## src/rtl/ncpu32k_pipe_skid_pkg.sv

```systemverilog
// Shared widths and state encoding for the ncpu32k skid-buffered pipeline stage.
package ncpu32k_pipe_skid_pkg;

    localparam int unsigned SKID_DW      = 32;
    localparam int unsigned SKID_STATE_W = 2;

    // Bit 1 is IN_READY and bit 0 is OUT_VALID, so both handshake outputs are flop bits.
    // 2'b00 is the only illegal encoding.
    typedef enum logic [SKID_STATE_W-1:0] {
        SKID_FULL  = 2'b01,
        SKID_EMPTY = 2'b10,
        SKID_BUSY  = 2'b11
    } skid_state_e;

endpackage

```

## src/rtl/ncpu32k_cell_dff_lr.sv

```systemverilog
// D flip-flop bank with synchronous active-low reset and load enable.
module ncpu32k_cell_dff_lr #(
    parameter int unsigned       DW         = 1,
    parameter logic [DW-1:0]     RST_VECTOR = '0
) (
    input  logic          clk_i,
    input  logic          rst_n_i,
    input  logic          we_i,
    input  logic [DW-1:0] d_i,
    output logic [DW-1:0] q_o
);

    always_ff @(posedge clk_i) begin
        if (!rst_n_i) begin
            q_o <= RST_VECTOR;
        end else if (we_i) begin
            q_o <= d_i;
        end
    end

endmodule

```

## src/rtl/ncpu32k_pipe_skid.sv

```systemverilog
// One pipeline register stage with a skid register: full throughput, IN_READY straight
// from a flop, and no combinational OUT_READY -> IN_READY path.
module ncpu32k_pipe_skid
    import ncpu32k_pipe_skid_pkg::*;
#(
    parameter int unsigned   DW         = SKID_DW,
    parameter logic [DW-1:0] RST_VECTOR = '0
) (
    input  logic          clk_i,
    input  logic          rst_n_i,
    input  logic          flush_i,
    input  logic          in_valid_i,
    output logic          in_ready_o,
    input  logic [DW-1:0] in_data_i,
    output logic          out_valid_o,
    input  logic          out_ready_i,
    output logic [DW-1:0] out_data_o
);

    logic [SKID_STATE_W-1:0] state_q;
    logic [SKID_STATE_W-1:0] state_d;
    logic [DW-1:0]           main_q;
    logic [DW-1:0]           main_d;
    logic [DW-1:0]           skid_q;
    logic                    main_we_c;
    logic                    skid_we_c;
    logic                    acc_in_c;
    logic                    acc_out_c;

    assign in_ready_o  = state_q[1];
    assign out_valid_o = state_q[0];
    assign out_data_o  = main_q;

    assign acc_in_c  = in_valid_i & in_ready_o;
    assign acc_out_c = out_valid_o & out_ready_i;

    // Next-state and data-register load enables
    always_comb begin
        state_d   = state_q;
        main_d    = in_data_i;
        main_we_c = 1'b0;
        skid_we_c = 1'b0;

        case (state_q)
            SKID_EMPTY: begin
                if (acc_in_c) begin
                    state_d   = SKID_BUSY;
                    main_we_c = 1'b1;
                end
            end
            SKID_BUSY: begin
                if (acc_in_c && acc_out_c) begin
                    main_we_c = 1'b1;
                end else if (acc_in_c) begin
                    state_d   = SKID_FULL;
                    skid_we_c = 1'b1;
                end else if (acc_out_c) begin
                    state_d = SKID_EMPTY;
                end
            end
            SKID_FULL: begin
                if (acc_out_c) begin
                    state_d   = SKID_BUSY;
                    main_d    = skid_q;
                    main_we_c = 1'b1;
                end
            end
            default: begin
                state_d = SKID_EMPTY;
            end
        endcase

        // Flush only clears occupancy; payload registers keep their contents
        if (flush_i) begin
            state_d   = SKID_EMPTY;
            main_we_c = 1'b0;
            skid_we_c = 1'b0;
        end
    end

    ncpu32k_cell_dff_lr #(
        .DW         (SKID_STATE_W),
        .RST_VECTOR (SKID_EMPTY)
    ) u_state (
        .clk_i   (clk_i),
        .rst_n_i (rst_n_i),
        .we_i    (1'b1),
        .d_i     (state_d),
        .q_o     (state_q)
    );

    ncpu32k_cell_dff_lr #(
        .DW         (DW),
        .RST_VECTOR (RST_VECTOR)
    ) u_main (
        .clk_i   (clk_i),
        .rst_n_i (rst_n_i),
        .we_i    (main_we_c),
        .d_i     (main_d),
        .q_o     (main_q)
    );

    ncpu32k_cell_dff_lr #(
        .DW         (DW),
        .RST_VECTOR (RST_VECTOR)
    ) u_skid (
        .clk_i   (clk_i),
        .rst_n_i (rst_n_i),
        .we_i    (skid_we_c),
        .d_i     (in_data_i),
        .q_o     (skid_q)
    );

`ifdef NCPU_ENABLE_ASSERT
    always_ff @(posedge clk_i) begin
        if (rst_n_i) begin
            if ($isunknown(in_valid_i)) $fatal(1, "ncpu32k_pipe_skid: in_valid_i is X");
            if ($isunknown(out_ready_i)) $fatal(1, "ncpu32k_pipe_skid: out_ready_i is X");
            if (state_q == SKID_STATE_W'(0)) $fatal(1, "ncpu32k_pipe_skid: illegal state");
        end
    end
`endif

endmodule
```

## config.mk

```make
export PLATFORM = asap7
export DESIGN_NAME = ncpu32k_pipe_skid
export DESIGN_NICKNAME = d
export VERILOG_FILES = /design/src/rtl/ncpu32k_pipe_skid_pkg.sv /design/src/rtl/ncpu32k_cell_dff_lr.sv /design/src/rtl/ncpu32k_pipe_skid.sv
export SDC_FILE = /design/constraint.sdc
export NUM_CORES = 1
export LEC_CHECK = 0
export BUFFER_PORTS_ARGS = -buffer_cell BUFx2_ASAP7_75t_R
export CAP_MARGIN = 20
export CORE_MARGIN = 1.2
export CORE_UTILIZATION = 23
export CORNER = TC
export CTS_CLUSTER_DIAMETER = 20
export CTS_CLUSTER_SIZE = 24
export DETAILED_ROUTE_END_ITERATION = 10
export PLACE_DENSITY = 0.47
export RECOVER_POWER = 100
export SLEW_MARGIN = 20
export SYNTH_ARGS = -nofsm -noshare
export SYNTH_HDL_FRONTEND = slang
export SYNTH_SLANG_ARGS = --single-unit
```

## constraint.sdc

```tcl
# times in ps, capacitances in fF
create_clock -name clk_i -period 580 [get_ports clk_i]
set_input_delay 29 -clock clk_i [delete_from_list [all_inputs] [get_ports clk_i]]
set_output_delay 29 -clock clk_i [all_outputs]
set_load 10 [all_outputs]
```

## asap7_excerpts/config.mk

```make
# From asap7/config.mk (excerpt)
# A value set with ?= is a default, which the design's own settings replace.
export DONT_USE_CELLS          = *x1p*_ASAP7* *xp*_ASAP7*
export DONT_USE_CELLS          += SDF* ICG*
export IO_PLACER_H             ?= M4
export IO_PLACER_V             ?= M5
export PLACE_DENSITY ?= 0.60
export MIN_ROUTING_LAYER       ?= M2
export MIN_CLK_ROUTING_LAYER   ?= M4
export MAX_ROUTING_LAYER       ?= M7
```

## asap7_excerpts/tech.lef

```lef
# From asap7/lef/asap7_tech_1x_201209.lef (excerpt)
LAYER M1
  TYPE ROUTING ;
  DIRECTION VERTICAL ;
  PITCH 0.036 ;
  WIDTH 0.018 ;
END M1
LAYER M2
  TYPE ROUTING ;
  DIRECTION HORIZONTAL ;
  WIDTH 0.018 ;
  PITCH 0.045 0.036 ;
END M2
LAYER M3
  TYPE ROUTING ;
  DIRECTION VERTICAL ;
  PITCH 0.036 ;
  WIDTH 0.018 ;
END M3
LAYER M4
  TYPE ROUTING ;
  DIRECTION HORIZONTAL ;
  PITCH 0.048 ;
  WIDTH 0.024 ;
END M4
LAYER M5
  TYPE ROUTING ;
  DIRECTION VERTICAL ;
  PITCH 0.048 ;
  WIDTH 0.024 ;
END M5
LAYER M6
  TYPE ROUTING ;
  DIRECTION HORIZONTAL ;
  PITCH 0.064 ;
  WIDTH 0.032 ;
END M6
LAYER M7
  TYPE ROUTING ;
  DIRECTION VERTICAL ;
  PITCH 0.064 ;
  WIDTH 0.032 ;
  TYPE ROUTING ;
  DIRECTION VERTICAL ;
END M7
# From asap7/lef/asap7sc7p5t_28_R_1x_220121a.lef (excerpt)
SITE asap7sc7p5t
  CLASS CORE ;
  SIZE 0.054 BY 0.270 ;
END asap7sc7p5t
```

## asap7_excerpts/setRC.tcl

```tcl
# From asap7/setRC.tcl (excerpt)
# kohm/um and fF/um, for estimates until the routed wires are extracted.
set_layer_rc -layer M2 -resistance 4.62311E-02 -capacitance 1.84542E-01
set_layer_rc -layer M3 -resistance 3.63251E-02 -capacitance 1.53955E-01
set_layer_rc -layer M4 -resistance 2.03083E-02 -capacitance 1.89434E-01
set_layer_rc -layer M5 -resistance 1.93005E-02 -capacitance 1.71593E-01
set_layer_rc -layer M6 -resistance 1.18619E-02 -capacitance 1.76146E-01
set_layer_rc -layer M7 -resistance 1.25311E-02 -capacitance 1.47030E-01
set_wire_rc -signal -resistance 3.23151E-02 -capacitance 1.73323E-01
set_wire_rc -clock -resistance 5.13971E-02 -capacitance 1.44549E-01
```

## asap7_excerpts/cells.lib

```liberty
/* Parts of the Liberty data used for synthesis and timing (excerpt, values as in the source). It
   holds, for a selection of cell families, the type with the most total area after synthesis. It
   also covers part of the worst setup path after synthesis. Some of that path's arcs have their
   delay table, with only the index points near the path's slews and loads. The other tables are
   samples, cut to their first index points. Units and nominal conditions, the same in each file,
   are given once. Other cells, attributes and tables are omitted. */
/* asap7/lib/NLDM/asap7sc7p5t_AO_RVT_TT_nldm_211120.lib.gz */
library (asap7sc7p5t_AO_RVT_TT_nldm_211120) {
  delay_model : table_lookup;
  capacitive_load_unit (1,ff);
  leakage_power_unit : "1pW";
  time_unit : "1ps";
  voltage_unit : "1V";
  input_threshold_pct_fall : 50;
  input_threshold_pct_rise : 50;
  nom_temperature : 25;
  nom_voltage : 0.7;
  output_threshold_pct_fall : 50;
  output_threshold_pct_rise : 50;
  slew_lower_threshold_pct_fall : 10;
  slew_lower_threshold_pct_rise : 10;
  slew_upper_threshold_pct_fall : 90;
  slew_upper_threshold_pct_rise : 90;
  operating_conditions (PVT_0P7V_25C) {
    process : 1;
    temperature : 25;
    voltage : 0.7;
  }
  power_lut_template (power_template_7x7_x1) {
    variable_1 : input_transition_time;
    variable_2 : total_output_net_capacitance;
  }
  cell (AO31x2_ASAP7_75t_R) {
    area : 0.23328;
    leakage_power () {
      value : 216.797;
    }
    pin (Y) {
      direction : output;
      function : "(A1 * A2 * A3) + (B)";
      internal_power () {
        related_pin : "B";
        when : "(!A1 * !A2 * !A3)";
        rise_power (power_template_7x7_x1) {
          index_1 ("5, 10, 20");
          index_2 ("1.44, 2.88");
          values ( \
            "0.143009, 0.151412", \
            "0.134089, 0.141969", \
            "0.124217, 0.129509" \
          );
        }
      }
    }
    pin (A1) {
      direction : input;
      capacitance : 1.10756;
      rise_capacitance : 1.09548;
      fall_capacitance : 1.10756;
    }
    pin (A2) {
      direction : input;
      capacitance : 1.03094;
      rise_capacitance : 1.03094;
      fall_capacitance : 1.02899;
    }
    pin (A3) {
      direction : input;
      capacitance : 1.02065;
      rise_capacitance : 1.02065;
      fall_capacitance : 1.01781;
    }
    pin (B) {
      direction : input;
      capacitance : 0.911775;
      rise_capacitance : 0.911775;
      fall_capacitance : 0.910546;
    }
  }
}
/* asap7/lib/NLDM/asap7sc7p5t_INVBUF_RVT_TT_nldm_220122.lib.gz */
library (asap7sc7p5t_INVBUF_RVT_TT_nldm_211120) {
  lu_table_template (delay_template_7x7_x1) {
    variable_1 : input_net_transition;
    variable_2 : total_output_net_capacitance;
  }
  cell (BUFx3_ASAP7_75t_R) {
    area : 0.08748;
    pin (Y) {
      direction : output;
      function : "A";
      timing () {
        related_pin : "A";
        timing_sense : positive_unate;
        timing_type : combinational;
        cell_fall (delay_template_7x7_x1) {
          index_1 ("10, 20, 40");
          index_2 ("2.88, 5.76, 11.52, 23.04");
          values ( \
            "20.5664, 24.3236, 30.9962, 43.6936", \
            "24.2364, 27.9728, 34.4761, 47.1618", \
            "30.5576, 34.4179, 41.1153, 53.6814" \
          );
        }
      }
    }
    pin (A) {
      direction : input;
      capacitance : 0.62959;
      rise_capacitance : 0.62959;
      fall_capacitance : 0.629566;
    }
  }
  cell (INVx2_ASAP7_75t_R) {
    area : 0.05832;
    pin (Y) {
      direction : output;
      function : "!A";
      timing () {
        related_pin : "A";
        timing_sense : negative_unate;
        timing_type : combinational;
        cell_rise (delay_template_7x7_x1) {
          index_1 ("10, 20");
          index_2 ("5.76, 11.52, 23.04");
          values ( \
            "16.9408, 28.3718, 51.0889", \
            "20.7805, 32.1129, 54.7735" \
          );
        }
      }
    }
    pin (A) {
      direction : input;
      capacitance : 1.19281;
      rise_capacitance : 1.19281;
      fall_capacitance : 1.19161;
    }
  }
}
/* asap7/lib/NLDM/asap7sc7p5t_OA_RVT_TT_nldm_211120.lib.gz */
library (asap7sc7p5t_OA_RVT_TT_nldm_211120) {
  lu_table_template (delay_template_7x7_x1) {
    variable_1 : input_net_transition;
    variable_2 : total_output_net_capacitance;
  }
  cell (OA211x2_ASAP7_75t_R) {
    area : 0.11664;
    leakage_power () {
      value : 158.446;
    }
    pin (Y) {
      direction : output;
      function : "(A1 * B * C) + (A2 * B * C)";
      timing () {
        related_pin : "A2";
        timing_sense : positive_unate;
        timing_type : combinational;
        cell_rise (delay_template_7x7_x1) {
          index_1 ("20, 40");
          index_2 ("1.44, 2.88");
          values ( \
            "29.9906, 34.1595", \
            "35.6082, 39.7212" \
          );
        }
      }
    }
    pin (A1) {
      direction : input;
      capacitance : 0.488092;
      rise_capacitance : 0.483123;
      fall_capacitance : 0.488092;
    }
    pin (A2) {
      direction : input;
      capacitance : 0.516908;
      rise_capacitance : 0.516651;
      fall_capacitance : 0.516908;
    }
    pin (B) {
      direction : input;
      capacitance : 0.393812;
      rise_capacitance : 0.393812;
      fall_capacitance : 0.387549;
    }
    pin (C) {
      direction : input;
      capacitance : 0.404454;
      rise_capacitance : 0.404454;
      fall_capacitance : 0.395856;
    }
  }
}
/* asap7/lib/NLDM/asap7sc7p5t_SEQ_RVT_TT_nldm_220123.lib */
library (asap7sc7p5t_SEQ_RVT_TT_nldm_220123) {
  lu_table_template (delay_template_7x7) {
    variable_1 : input_net_transition;
    variable_2 : total_output_net_capacitance;
  }
  power_lut_template (passive_power_template_7x1) {
    variable_1 : input_transition_time;
  }
  cell (DFFHQNx1_ASAP7_75t_R) {
    area : 0.2916;
    leakage_power () {
      value : 229.737;
    }
    pin (QN) {
      direction : output;
      function : "IQN";
      timing () {
        related_pin : "CLK";
        timing_sense : non_unate;
        timing_type : rising_edge;
        cell_fall (delay_template_7x7) {
          index_1 ("5, 10, 20");
          index_2 ("0.72, 1.44");
          values ( \
            "45.3965, 50.6291", \
            "47.1353, 52.3665", \
            "50.4067, 55.6394" \
          );
        }
      }
    }
    pin (CLK) {
      direction : input;
      capacitance : 0.474736;
      rise_capacitance : 0.474467;
      fall_capacitance : 0.474736;
      internal_power () {
        when : "(!D * !QN)";
        fall_power (passive_power_template_7x1) {
          index_1 ("5, 10, 20");
          values ( \
            "0.573837, 0.570405, 0.564506" \
          );
        }
      }
    }
    pin (D) {
      direction : input;
      capacitance : 0.558822;
      rise_capacitance : 0.558822;
      fall_capacitance : 0.555706;
    }
    ff (IQN,IQNN) {
      clocked_on : "CLK";
      next_state : "!D";
    }
  }
}
/* asap7/lib/NLDM/asap7sc7p5t_SIMPLE_RVT_TT_nldm_211120.lib.gz */
library (asap7sc7p5t_SIMPLE_RVT_TT_nldm_211120) {
  lu_table_template (delay_template_7x7_x1) {
    variable_1 : input_net_transition;
    variable_2 : total_output_net_capacitance;
  }
  cell (AND5x2_ASAP7_75t_R) {
    area : 0.2916;
    pin (Y) {
      direction : output;
      function : "(A * B * C * D * E)";
      timing () {
        related_pin : "B";
        timing_sense : positive_unate;
        timing_type : combinational;
        cell_rise (delay_template_7x7_x1) {
          index_1 ("20, 40");
          index_2 ("5.76, 11.52");
          values ( \
            "48.5044, 61.6299", \
            "53.0613, 66.2422" \
          );
        }
      }
    }
    pin (A) {
      direction : input;
      capacitance : 0.997415;
      rise_capacitance : 0.99156;
      fall_capacitance : 0.997415;
    }
    pin (B) {
      direction : input;
      capacitance : 0.948971;
      rise_capacitance : 0.948971;
      fall_capacitance : 0.914831;
    }
    pin (C) {
      direction : input;
      capacitance : 0.977818;
      rise_capacitance : 0.977818;
      fall_capacitance : 0.94302;
    }
    pin (D) {
      direction : input;
      capacitance : 0.947618;
      rise_capacitance : 0.947618;
      fall_capacitance : 0.90668;
    }
    pin (E) {
      direction : input;
      capacitance : 0.934934;
      rise_capacitance : 0.934934;
      fall_capacitance : 0.895598;
    }
  }
  cell (OR5x1_ASAP7_75t_R) {
    area : 0.11664;
    leakage_power () {
      value : 76.8221;
    }
    pin (Y) {
      direction : output;
      function : "(A) + (B) + (C) + (D) + (E)";
    }
    pin (A) {
      direction : input;
      capacitance : 0.516661;
      rise_capacitance : 0.516661;
      fall_capacitance : 0.515297;
    }
    pin (B) {
      direction : input;
      capacitance : 0.469667;
      rise_capacitance : 0.458156;
      fall_capacitance : 0.469667;
    }
    pin (C) {
      direction : input;
      capacitance : 0.468006;
      rise_capacitance : 0.456165;
      fall_capacitance : 0.468006;
    }
    pin (D) {
      direction : input;
      capacitance : 0.468636;
      rise_capacitance : 0.457041;
      fall_capacitance : 0.468636;
    }
    pin (E) {
      direction : input;
      capacitance : 0.505944;
      rise_capacitance : 0.493509;
      fall_capacitance : 0.505944;
    }
  }
}
```

-- Use of the excerpt's cells after synthesis
- cells by type (library cell ; number ; area (µm²)):
    DFFHQNx1 ; 66 ; 19.246
    AO31x2 ; 32 ; 7.465
    OA211x2 ; 33 ; 3.849
    OR5x1 ; 32 ; 3.732
    BUFx3 ; 4 ; 0.350
    AND5x2 ; 1 ; 0.292
    INVx2 ; 3 ; 0.175
    types not in the excerpt (13) ; 182 ; 14.288
    total ; 353 ; 49.397

-- Worst setup path after synthesis, arc by arc
Ideal clock, no wire load.
- path kind: flip-flop to flip-flop
- clock arrival at the launching flip-flop: 0.0 ps
- arcs (library cell ; pins ; edge in and out ; slew at the input (ps) ; load capacitance (fF) ; arc delay (ps) ; output arrival (ps)):
    DFFHQNx1 ; CLK->QN ; rise->fall ; 0.0 ; 0.63 ; 43.0 ; 43.0
    BUFx3 ; A->Y ; fall->fall ; 18.0 ; 6.58 ; 28.2 ; 71.2
    INVx2 ; A->Y ; fall->rise ; 19.3 ; 6.77 ; 22.5 ; 93.7
    AND5x2 ; B->Y ; rise->rise ; 32.6 ; 2.64 ; 44.2 ; 137.9
    BUFx2 ; A->Y ; rise->rise ; 22.0 ; 5.17 ; 30.9 ; 168.8
    OA211x2 ; A2->Y ; rise->rise ; 26.5 ; 0.56 ; 29.3 ; 198.1
- data arrival time: 198.1 ps
- data required time: 559.9 ps
- setup slack: 361.8 ps

==> results.sh <==
export IMPL_status="finished clean"
export IMPL_cts_tree="done"
export IMPL_synth_largest_area_cell="DFFHQNx1"
export IMPL_finalMaxSlewViolations=0
export IMPL_clk_pin_slew_ps=21
export IMPL_critPathSlowestCell="INVx1"
export IMPL_multiInputGateArea_um2=23.4
export IMPL_min_period_over_period_pct=83.0
export IMPL_die_h_um=17.1
export IMPL_hpwl_um=816
export IMPL_vias_per_cell=7.25
export IMPL_min_path_type="in -> reg"
export IMPL_synthCells=353
export IMPL_clk_latency_ps=63
export IMPL_final_nets=455
export IMPL_p_int_mw=0.211
export IMPL_port_buffers=70
export IMPL_synth_area_top_cells="DFFHQNx1 (39%), AO31x2 (15%), OA211x2 (7.8%)"
export IMPL_routed_wl_um=1280
export IMPL_final_cell_mix="BUFx2 (98), INVx1 (69), DFFHQNx1 (65)"
export IMPL_setup_viol_count_final=0
export IMPL_synth_seq_area_share_pct=39.0
export IMPL_crit_path_end_kind="flip-flop"
export IMPL_combPwrFrac_pct=16.8
export IMPL_stdcell_count=529
export IMPL_dieArea_um2=291
export IMPL_crit_required_ps=630
export IMPL_ys_ff_latch=66
export IMPL_first_iter_violations=173
export IMPL_core_area_um2=209
export IMPL_grt_pass1_wl_um=1910
export IMPL_grt_use_total_pct=5.38
export IMPL_syn_cell_area_um2=49.4
export IMPL_finClkSkew_ps=3.28
export IMPL_cts_num_sinks=66
export IMPL_crit_type="reg -> reg"
export IMPL_die_w_um=17.1
export IMPL_p_clk_share_pct=35.0
export IMPL_powerDensity_nw_per_um2=5070
export IMPL_area_sequential_um2=19.3
export IMPL_rows=53
export IMPL_grt_pass1_vias=3459
export IMPL_wire_per_inst_um=2.43
export IMPL_rsz0062_at_grt="false"
export IMPL_drive_above_1_share_pct=44.4
export IMPL_areaGrowthSynthToFinish_pct=17.4
export IMPL_root_buffer="BUFx4"
export IMPL_cts_buffers=9
export IMPL_final_common_cell="BUFx2"
export IMPL_switchingPower_mw=0.0821
export IMPL_cts_setup_buffers=0
export IMPL_clock_path_buffers=2
export IMPL_drtAntennaViolNets=0
export IMPL_hold_viol=0
export IMPL_synth_nets=390
export IMPL_final_util_pct=27.8
export IMPL_antennaDiodeCount=0
export IMPL_dpl_worst_slack_ps=161
export IMPL_num_io_pins=71
export IMPL_setup_tns_ps=0
export IMPL_drt_first_pass_iters=4
export IMPL_ys_warn_count=1
export IMPL_start_util_pct=23.7
export IMPL_max_slew_margin_rel_pct=12.8
export IMPL_ys_types=20
export IMPL_cap_violations=0
export IMPL_grt_max_degree=40
export IMPL_htree_levels=3
export IMPL_leakage_nw=46.1
export IMPL_route_vias_total=3835
export IMPL_p_seq_share_pct=48.2
export IMPL_slowest_delay_ps=172
export IMPL_critPathLaunchType="flip-flop"
export IMPL_drc=0
export IMPL_fill_cells=982
export IMPL_period_needed_ps=481
export IMPL_swShare_pct=28.0
export IMPL_yosysTopAreaCellShare_pct=39.0
export IMPL_grt_overflow_total=0
export IMPL_place_inst=487
export IMPL_worst_pin_slew_ps=279
export IMPL_worst_slack_ps=98.7
export IMPL_fmax_mhz=2080
export IMPL_cp_arrival_ps=532
export IMPL_gp_congestion=0.508
export IMPL_peakVddDrop_mv=1.12
export IMPL_cp_max_fo=39
export IMPL_syn_area_per_cell_um2=0.140
export IMPL_crit_chain="INVx1 > AND5x2 > OA211x2"
metal layers:
layer	GRT usage, %	wire, um
M2	12.1	519
M3	10.1	601
M4	2.48	120
M5	1.66	43
M6	0	0
M7	0	0
sequential cells by signal, summed over array words and instances, names as in the netlist:
name,flops
u_skid.q_o,32
u_main.q_o,32
u_state.q_o,2
critical path, delay by kind of cell, from the launching register on:
family          cells  cell delay (ps)
compound gates      1               46
simple gates        1              110
buf+inv             1              172
flops               1              131
metrics by stage:
step / power [mW] / cell area, um^2 / hold WS [ps]
CTS: 0.293 / 56.2 / 0.259
floorplan: 0.183 / 49.4 / 51.2
global route: 0.302 / 58.0 / 0.188
global placement: 0.194 / 54.3 / 63.6
finish: 0.294 / 58.0 / 2.92
detailed placement: 0.194 / 54.3 / 63.7
cells in the mapped netlist:
cell and n:
OR3x1 1, NOR3x1 1, BUFx2 38, OR4x1 32, INVx2 3, BUFx3 4, INVx1 67, OR2x6 1
AND5x2 1, OAI22x1 1, AND2x2 1, AO32x1 32, OA211x2 33, AO31x2 32, OA21x2 2, BUFx4f 1
OR5x1 32, AO21x1 2, BUFx6f 3, DFFHQNx1 66
kinds of logic (layout without fill, tap and decap cells):
family | after synthesis | in the layout | share of synthesized area [%]
and+or+nand+nor | 69 | 69 | 15.8
DFF | 66 | 66 | 39.0
buffers and inverters | 116 | 186 | 13.7
AOI/OAI and AO/OA | 102 | 102 | 31.5
cell type report:
| class | count | area share (%) |
|---|---|---|
| Tap cell | 106 | 5.33 |
| Clock buffer | 16 | 3.14 |
| Multi-Input combinational cell | 171 | 40.3 |
| Timing Repair Buffer | 100 | 12.7 |
| Inverter | 70 | 5.31 |
| Sequential cell | 66 | 33.2 |
timing repair:
item | 4_1_cts | 5_1_grt
hold buffers | 2 | 24
resized for setup | 0 | 0
hold endpoints to repair | 2 | 24
final timing paths:
| path | start | end | slack [ps] | depth (start not counted) |
|---|---|---|---|---|
| worst max-delay path | u_state.q_o[1] | u_skid.q_o[27] | 99 | 3 |
| worst max register to register | u_state.q_o[1] | u_skid.q_o[27] | 99 | 3 |
| worst min-delay path | in_data_i[25] | u_main.q_o[25] | 3 | 3 |
| worst min register to register | u_main.q_o[18] | u_main.q_o[18] | 63 | 2 |
power by group through the flow:
stage	combinational (mW)	clock (mW)	sequential, mW
4_1_cts	0.0470	0.104	0.142
6_report	0.0492	0.103	0.142
2_1_floorplan	0.0363	0	0.146
3_3_place_gp	0.0464	0	0.147
5_1_grt	0.0516	0.109	0.142
3_5_place_dp	0.0467	0	0.147
Note: power is estimated with default switching activity, not from simulation.
